<file path="config.mk">
export PLATFORM = asap7
export DESIGN_NAME = instr_fetch_unit
export DESIGN_NICKNAME = d
export VERILOG_FILES = /design/src/rtl/kgp_fetch_pkg.sv /design/src/rtl/fetch_fifo.sv /design/src/rtl/instr_fetch_unit.sv
export SDC_FILE = /design/constraint.sdc
export NUM_CORES = 1
export LEC_CHECK = 0
export ABC_AREA = 1
export BUFFER_PORTS_ARGS = -buffer_cell BUFx3_ASAP7_75t_R
export CORE_MARGIN = 1
export CORE_UTILIZATION = 60
export CORNER = WC
export CTS_BUF_LIST = BUFx8_ASAP7_75t_R BUFx16f_ASAP7_75t_R
export DETAILED_ROUTE_END_ITERATION = 8
export PLACE_DENSITY = 0.84
export REMOVE_ABC_BUFFERS = 1
export SYNTH_ARGS = -nofsm -noshare
export SYNTH_HDL_FRONTEND = slang
export SYNTH_SLANG_ARGS = --single-unit
</file>
<file path="constraint.sdc">
# times in ps, capacitances in fF
create_clock -name clk -period 600 [get_ports clk]
set_input_delay 150 -clock clk [delete_from_list [all_inputs] [get_ports clk]]
set_output_delay 150 -clock clk [all_outputs]
set_load 5 [all_outputs]
</file>
<file path="src/rtl/kgp_fetch_pkg.sv">
// Shared types and constants for the KGP-RISC instruction fetch front-end.
package kgp_fetch_pkg;
    localparam int ADDR_W  = 32;
    localparam int INSTR_W = 32;
    localparam logic [ADDR_W-1:0] PC_STEP = 32'd4;

    typedef struct packed {
        logic [ADDR_W-1:0]  pc;
        logic [INSTR_W-1:0] data;
    } fetch_entry_t;

    function automatic logic [ADDR_W-1:0] align_pc(input logic [ADDR_W-1:0] pc);
        return {pc[ADDR_W-1:2], 2'b00};
    endfunction
endpackage

</file>
<file path="src/rtl/fetch_fifo.sv">
// Synchronous in-order FIFO with flush; head is read straight from registered storage.
module fetch_fifo #(
    parameter int DEPTH = 4,
    parameter int W     = 64,
    localparam int PTR_W = (DEPTH > 1) ? $clog2(DEPTH) : 1,
    localparam int CNT_W = $clog2(DEPTH + 1)
) (
    input  logic             clk,
    input  logic             rst_n,
    input  logic             flush_i,
    input  logic             push_i,
    input  logic [W-1:0]     data_i,
    input  logic             pop_i,
    output logic [W-1:0]     head_o,
    output logic [CNT_W-1:0] count_o
);
    logic [W-1:0]     mem_q [DEPTH];
    logic [PTR_W-1:0] wr_ptr_q, wr_ptr_d, rd_ptr_q, rd_ptr_d;
    logic [CNT_W-1:0] count_q, count_d;
    logic             do_push_s, do_pop_s;

    function automatic logic [PTR_W-1:0] ptr_inc(input logic [PTR_W-1:0] p);
        return (p == PTR_W'(DEPTH - 1)) ? {PTR_W{1'b0}} : p + PTR_W'(1);
    endfunction

    assign do_push_s = push_i && (count_q != CNT_W'(DEPTH));
    assign do_pop_s  = pop_i && (count_q != CNT_W'(0));
    assign head_o    = mem_q[rd_ptr_q];
    assign count_o   = count_q;

    // Pointer and occupancy next-state; flush wins over push/pop.
    always_comb begin
        wr_ptr_d = wr_ptr_q;
        rd_ptr_d = rd_ptr_q;
        count_d  = count_q;
        if (flush_i) begin
            wr_ptr_d = {PTR_W{1'b0}};
            rd_ptr_d = {PTR_W{1'b0}};
            count_d  = CNT_W'(0);
        end else begin
            if (do_push_s) begin
                wr_ptr_d = ptr_inc(wr_ptr_q);
            end else begin
                wr_ptr_d = wr_ptr_q;
            end
            if (do_pop_s) begin
                rd_ptr_d = ptr_inc(rd_ptr_q);
            end else begin
                rd_ptr_d = rd_ptr_q;
            end
            case ({do_push_s, do_pop_s})
                2'b10:   count_d = count_q + CNT_W'(1);
                2'b01:   count_d = count_q - CNT_W'(1);
                default: count_d = count_q;
            endcase
        end
    end

    // Pointer and count registers.
    always_ff @(posedge clk or negedge rst_n) begin
        if (!rst_n) begin
            wr_ptr_q <= {PTR_W{1'b0}};
            rd_ptr_q <= {PTR_W{1'b0}};
            count_q  <= CNT_W'(0);
        end else begin
            wr_ptr_q <= wr_ptr_d;
            rd_ptr_q <= rd_ptr_d;
            count_q  <= count_d;
        end
    end

    // Storage; cleared on reset so the head reads zero out of reset.
    always_ff @(posedge clk or negedge rst_n) begin
        if (!rst_n) begin
            for (int i = 0; i < DEPTH; i++) begin
                mem_q[i] <= {W{1'b0}};
            end
        end else if (do_push_s && !flush_i) begin
            mem_q[wr_ptr_q] <= data_i;
        end
    end
endmodule

</file>
<file path="src/rtl/instr_fetch_unit.sv">
// Fetch front-end: issues sequential imem reads, queues returned words with their PCs,
// and on redirect flushes the queue and drops responses to reads issued before it.
module instr_fetch_unit
    import kgp_fetch_pkg::*;
#(
    parameter int                DEPTH    = 4,
    parameter int                MAX_OUT  = 2,
    parameter logic [ADDR_W-1:0] RESET_PC = 32'h0000_0000
) (
    input  logic               clk,
    input  logic               rst_n,
    input  logic               redirect_valid,
    input  logic [ADDR_W-1:0]  redirect_pc,
    output logic               imem_req_valid,
    input  logic               imem_req_ready,
    output logic [ADDR_W-1:0]  imem_req_addr,
    input  logic               imem_rsp_valid,
    input  logic [INSTR_W-1:0] imem_rsp_data,
    output logic               instr_valid,
    input  logic               instr_ready,
    output logic [INSTR_W-1:0] instr_data,
    output logic [ADDR_W-1:0]  instr_pc
);
    localparam int QCNT_W = $clog2(DEPTH + 1);
    localparam int OCNT_W = $clog2(MAX_OUT + 1);
    localparam int SUM_W  = $clog2(2 * DEPTH + 1);

    logic [ADDR_W-1:0] fetch_pc_q, fetch_pc_d;
    logic [OCNT_W-1:0] stale_q, stale_d;
    logic [OCNT_W-1:0] inflight_s, live_s;
    logic [QCNT_W-1:0] q_count_s;
    logic [SUM_W-1:0]  occupancy_s;
    logic [ADDR_W-1:0] trk_pc_s;
    logic              run_q;
    logic              issue_s, req_fire_s, rsp_keep_s, pop_s;
    fetch_entry_t      rsp_entry_s, head_s;

    assign live_s      = inflight_s - stale_q;
    assign occupancy_s = SUM_W'(q_count_s) + SUM_W'(live_s);
    // run_q keeps the request low while reset is held and for the release cycle.
    assign issue_s     = run_q && !redirect_valid
                         && (inflight_s < OCNT_W'(MAX_OUT))
                         && (occupancy_s < SUM_W'(DEPTH));
    assign req_fire_s  = issue_s && imem_req_ready;
    assign rsp_keep_s  = imem_rsp_valid && (stale_q == OCNT_W'(0)) && !redirect_valid;
    assign pop_s       = instr_valid && instr_ready;

    assign imem_req_valid   = issue_s;
    assign imem_req_addr    = fetch_pc_q;
    assign rsp_entry_s.pc   = trk_pc_s;
    assign rsp_entry_s.data = imem_rsp_data;
    assign instr_valid      = (q_count_s != QCNT_W'(0));
    assign instr_data       = head_s.data;
    assign instr_pc         = head_s.pc;

    // Fetch PC and stale-response bookkeeping; redirect has priority.
    always_comb begin
        fetch_pc_d = fetch_pc_q;
        stale_d    = stale_q;
        if (redirect_valid) begin
            fetch_pc_d = align_pc(redirect_pc);
            stale_d    = inflight_s - (imem_rsp_valid ? OCNT_W'(1) : OCNT_W'(0));
        end else begin
            if (req_fire_s) begin
                fetch_pc_d = fetch_pc_q + PC_STEP;
            end else begin
                fetch_pc_d = fetch_pc_q;
            end
            if (imem_rsp_valid && (stale_q != OCNT_W'(0))) begin
                stale_d = stale_q - OCNT_W'(1);
            end else begin
                stale_d = stale_q;
            end
        end
    end

    // Control state registers.
    always_ff @(posedge clk or negedge rst_n) begin
        if (!rst_n) begin
            fetch_pc_q <= RESET_PC;
            stale_q    <= OCNT_W'(0);
            run_q      <= 1'b0;
        end else begin
            fetch_pc_q <= fetch_pc_d;
            stale_q    <= stale_d;
            run_q      <= 1'b1;
        end
    end

    // Issued addresses in request order; never flushed, so its count is the in-flight total.
    fetch_fifo #(.DEPTH(MAX_OUT), .W(ADDR_W)) u_pc_trk (
        .clk     (clk),
        .rst_n   (rst_n),
        .flush_i (1'b0),
        .push_i  (req_fire_s),
        .data_i  (fetch_pc_q),
        .pop_i   (imem_rsp_valid),
        .head_o  (trk_pc_s),
        .count_o (inflight_s)
    );

    fetch_fifo #(.DEPTH(DEPTH), .W($bits(fetch_entry_t))) u_queue (
        .clk     (clk),
        .rst_n   (rst_n),
        .flush_i (redirect_valid),
        .push_i  (rsp_keep_s),
        .data_i  (rsp_entry_s),
        .pop_i   (pop_s),
        .head_o  (head_s),
        .count_o (q_count_s)
    );
endmodule

</file>
**Yosys cells after proc, flatten, opt, wreduce, memory -nomap -nowiden**

Cells that the tools add are included.

- Bits in read-only memories: 0
- Memories: 0
- Latch bits: 0
- Output and inout port bits: 98
- Bits in registers: 366
- Memory bits (writable): 0
- Input bits: 70
- Logic and storage cells: 102

- Reductions and logical operators: 26
- Equal/unequal tests: 8
- Multipliers: 0
- Add/subtract/negate cells: 13
- Bitwise gates (word level): 4
- Order comparisons: 8
- Multiplexer cells: 28
- Shift-type cells: 0
- Divide/modulo/power cells: 0

Operators with widths:

| operator | number |
|---|---|
| bitwise mux 256 bit | 1 |
| 2-to-1 mux 32 bit | 6 |
| 2-to-1 mux 64 bit | 3 |
| binary-select mux 64 bit (select 2 bit) | 1 |
| demux 64 bit (select 2 bit) | 1 |
| bitwise mux 64 bit | 1 |
| adder 32 x 3 -> 32 bit, second input constant | 1 |
| demux 32 bit (select 1 bit) | 1 |
| 2-to-1 mux 2 bit | 8 |
| logical AND 1 bit | 15 |
| nonzero test 2 bit | 7 |
| == test 2 bit, second input constant | 4 |
| adder 2 x 1 -> 2 bit, second input constant | 3 |
| >= comparator 3 bit, second input constant | 2 |
| NOT 2 -> 3 bit | 2 |
| case mux 3 bit (2 select lines) | 1 |
| nonzero test 3 bit | 2 |
| adder 3 x 2 -> 4 bit | 1 |
| == test 2 x 1 -> 1 bit, second input constant | 2 |
| >= comparator 2 bit, second input constant | 2 |
| less-than comparator 4 x 3 -> 1 bit, second input constant | 1 |
| NOT 1 -> 2 bit | 2 |
| case mux 2 bit (2 select lines) | 1 |
| subtractor 2 x 1 -> 2 bit, second input constant | 2 |
| other kinds (14) | 17 |

**Depth between registers and ports, before layout**

- Word-level depth: 8
- Mapped depth: 10
- Mapped depth without buffers: 9

**Cells and area by module**

From an unflattened synthesis, not the netlist that was laid out.

- Cells, all modules: 2,342
- Area, all modules: 314.986 um^2

By module, submodules not included:

| module | instances | seq. area each (um^2) | area each (um^2) | cells each |
|---|---|---|---|---|
| fetch_fifo at u_queue | 1 | 99.698 | 218.933 | 1,647 |
| fetch_fifo at u_pc_trk | 1 | 25.777 | 49.091 | 311 |
| instr_fetch_unit | 1 | 12.510 | 46.962 | 384 |

**Worst setup path after synthesis**

No wires, ideal clock.

- Kind: register -> output
- Start: register u_queue.rd_ptr_q[0]
- End: output instr_data[13]
- Path slack: 104.8 ps
- Data arrival time: 345.2 ps
- Cell stages (with the launch flop): 7
- Data required time: 450.0 ps
- Path buffers: 3
- Path through: DFFASRHQNx1 BUFx2 INVx1 BUFx2 BUFx2 AO21x1 NAND2x1

- Longest elaborated chain between the ends: 4

Ends and longest elaborated chain:

| what | RTL line | text |
|---|---|---|
| start, declared | fetch_fifo.sv:18 | `logic [PTR_W-1:0] wr_ptr_q, wr_ptr_d, rd_ptr_q, rd_ptr_d;` |
| start signal, assigned | fetch_fifo.sv:63 | `rd_ptr_q <= {PTR_W{1'b0}};` |
| start signal, assigned | fetch_fifo.sv:67 | `rd_ptr_q <= rd_ptr_d;` |
| NOT 2 -> 3 bit (implied by the code) | fetch_fifo.sv:28 | `assign head_o = mem_q[rd_ptr_q];` |
| binary-select mux 64 bit (select 2 bit) | fetch_fifo.sv:28 |  |
| 2-to-1 mux 64 bit (implied by the code) (2 in a row) | fetch_fifo.sv:28 |  |
| end, declared | instr_fetch_unit.sv:21 | `output logic [INSTR_W-1:0] instr_data,` |

No other way between the ends. The select of a mux whose other input is x is not followed.

**Worst setup path after layout**

- Start: register u_queue.rd_ptr_q[0]
- End: output instr_pc[22]

- Longest elaborated chain between the ends: 4

Ends and longest elaborated chain:

| what | RTL line | text |
|---|---|---|
| NOT 2 -> 3 bit (implied by the code) | fetch_fifo.sv:28 |  |
| binary-select mux 64 bit (select 2 bit) | fetch_fifo.sv:28 |  |
| 2-to-1 mux 64 bit (implied by the code) (2 in a row) | fetch_fifo.sv:28 |  |
| end, declared | instr_fetch_unit.sv:22 | `output logic [ADDR_W-1:0] instr_pc` |

No other way between the ends. The select of a mux whose other input is x is not followed.

==> reports/metrics.cfg <==
[status]
run_status=finished with violations
violations=setup timing

[power]
irDropWorstVdd_mv=4.91
p_leak_nw=3060
power_mw=2.41
power.density_mw_per_mm2=7740

[sta]
setup_viol=62
skew_ps=13.0
slew_violations=0
finalWorstSetupSlack_ps=-29.0
period_share=1.05
tns_ps=-1222
rsz0062_at_grt=true
fin_crit_ps=629
hold_viol_final=0
worst_pin_slew_ps=194
max-slew-margin-rel=0.394
fmax_mhz=1590

[route]
drtAntennaViolNets=0
drt_iter0_markers=473
drt-pass1-iter-count=4
wl_per_cell_um=2.30
wl_m4_um=797
routed-wl-m3_um=3020
wl_m2_um=1870
dr_total_vias=18819
drt-vias-per-instance=7.44
drc_errors=0
wirelength_um=5810

[layout]
diodes=0
syn_to_final_growth_pct=13.6
multi_input_area_um2=121
nFillCells=2139
nets=2431
post-route-util=0.695
seq_area_um2=133
drive_gt1_frac=0.174

[floorplan]
dieArea_um2=547
dieWidth_um=23.4
fp.dieH_um=23.4
core_um2=449
start_util=0.612
rows=78
ioPinCount=168

[synthesis]
ys_warn_count=1
avgSynthCellArea_um2=0.145
netlist_instances=1890
synth_cell_types=38
synthesis.area_um2=275
yosysSeqAreaShare=0.486
synth-seq-cells=352

[grt]
grt_first_pass_wirelength_um=9050
track_usage=0.123
grt_max_degree=93
grt_pass1_vias=17274
grt_overflow=0

[setup_path]
cp_max_fo=6
rrSetupSlack_ps=47
crit_path_start_kind=register
r2r_cells=10
crit_required_ps=450
arrival_ps=479
crit_path_end_kind=output port
path_class=reg2out

[cts]
clockBufferDepth=3
cts_made_buffers=20
cts_tree=done
cts.clk_slew.worst_paths_ps=24
clockRootBuffer=BUFx8
clock_latency_ps=130
clkSinkCount=352
htreeDepth=1

[placed_design]
routabilityCongestion=0.574
post-place-ws_ps=19.1
io_buffer_count=161
dp_hpwl_um=3680

[hold_path]
holdCritPathClass=in2async

[job]
max_cap_viol_count=0

cells by family (layout without fill, tap and decap cells):
kind of cell,count (synthesis),in the layout,share of synthesized area
XOR/XNOR,17,17,0.00998
AO/OA/AOI/OAI,702,702,0.241
AND/OR/NAND/NOR,571,571,0.191
flip-flops,352,352,0.486
other,2,357,0.000318
buffers and inverters,246,375,0.0727
critical path, stage by stage, from the launching register on:
cell and delay, ps:
DFFASRHQNx1 97, BUFx6f 47, INVx8 23, BUFx2 40, AO21x1 34, AO21x1 36, NAND2x1 25, BUFx3 42
power by group:
group          total, mW  switching (mW)  internal, mW  leakage (nW)
registers          0.900           0.128         0.771           929
clock network      0.382           0.183         0.200           161
logic               1.13           0.615         0.515          1970
registers in the layout, summed over array words and instances, names as in the netlist, 2 cells and up:
name              count
u_pc_trk.mem_q       60
imem_req_addr        30
stale_q               2
u_queue.wr_ptr_q      2
u_queue.mem_q       248
u_pc_trk.count_o      2
u_queue.rd_ptr_q      2
u_queue.count_o       3
metal layers:
| layer | global-route usage | up-vias | part of all wire |
|---|---|---|---|
| M7 | 0 | - | 0 |
| M5 | 0.0191 | 0 | 0.021 |
| M4 | 0.0248 | 117 | 0.14 |
| M1 | - | 6761 | - |
| M2 | 0.296 | 10440 | 0.32 |
| M3 | 0.264 | 1501 | 0.52 |
| M6 | 0 | 0 | 0 |
what timing repair did:
item	CTS	global route
cloned	6	5
pin swaps	9	10
setup buffers	7	5
hold buffers	0	0
resized for setup	43	12
setup endpoints to repair	63	63
Yosys cell counts, drive strengths merged:
cell       instances  area [µm²]
AO21             567        50.3
DFFASRHQN        352         133
NOR2             330        29.1
NAND2            178        15.9
BUF              157        15.9
OAI21             96        11.2
INV               89        4.05
AND2              26        2.27
AOI21             21        2.45
NAND3             18        3.02
XOR2              14        2.25
OA21              13        1.33
AND3               7       0.627
NOR3               5       0.802
AND4               3       0.306
XNOR2              3       0.496
AOI211             2       0.350
OR2                2       0.175
OR3                2       0.175
AO22               1       0.131
AOI22              1       0.146
OA31               1       0.219
TIEHI              1      0.0437
TIELO              1      0.0437
final cells by class:
class | instances | area share
clock buffers | 26 | 0.0230
repair buffers | 250 | 0.0809
well taps | 156 | 0.0146
clock inverters | 9 | 0.00182
repair inverters | 1 | 0.000327
flip-flops and latches | 352 | 0.427
tie cells | 357 | 0.0500
inverters | 89 | 0.0135
multi-input cells | 1290 | 0.388
through the flow:
stage / area, µm² / hold WS, ps / cells
floorplan: 274 / 94.3 / 2088
global placement: 300 / 99.1 / 2472
detailed placement: 300 / 101 / 2472
CTS: 311 / 23.7 / 2520
global route: 312 / 11.4 / 2530
finish: 312 / 16.2 / 2530
placed cells by master, fill, tap and decap left out, drive strengths merged, types with 2 or more instances in the layout:
| master | count |
|---|---|
| XNOR2 | 3 |
| INV | 99 |
| TIEHI | 353 |
| AND4 | 3 |
| XOR2 | 14 |
| OR2 | 2 |
| TIELO | 4 |
| AND3 | 7 |
| NAND3 | 18 |
| NOR3 | 5 |
| AO21 | 567 |
| NOR2 | 330 |
| OA21 | 13 |
| BUF | 276 |
| NAND2 | 178 |
| OAI21 | 96 |
| DFFASRHQN | 352 |
| AOI21 | 21 |
| AND2 | 26 |
| OR3 | 2 |
| AOI211 | 2 |
path summary, 6_finish.rpt:
kind                                     startpoint                 end
worst max-delay path            u_queue.rd_ptr_q[0]        instr_pc[22]
worst min-delay path                          rst_n  u_queue.mem_q[150]
worst max register to register   u_queue.count_o[0]  u_queue.mem_q[149]
worst min register to register    imem_req_addr[27]  u_pc_trk.mem_q[59]
max in group asynchronous                     rst_n   u_queue.mem_q[10]
min in group clk                     redirect_pc[7]    imem_req_addr[7]
No activity file was read; power rests on OpenSTA's default activity.
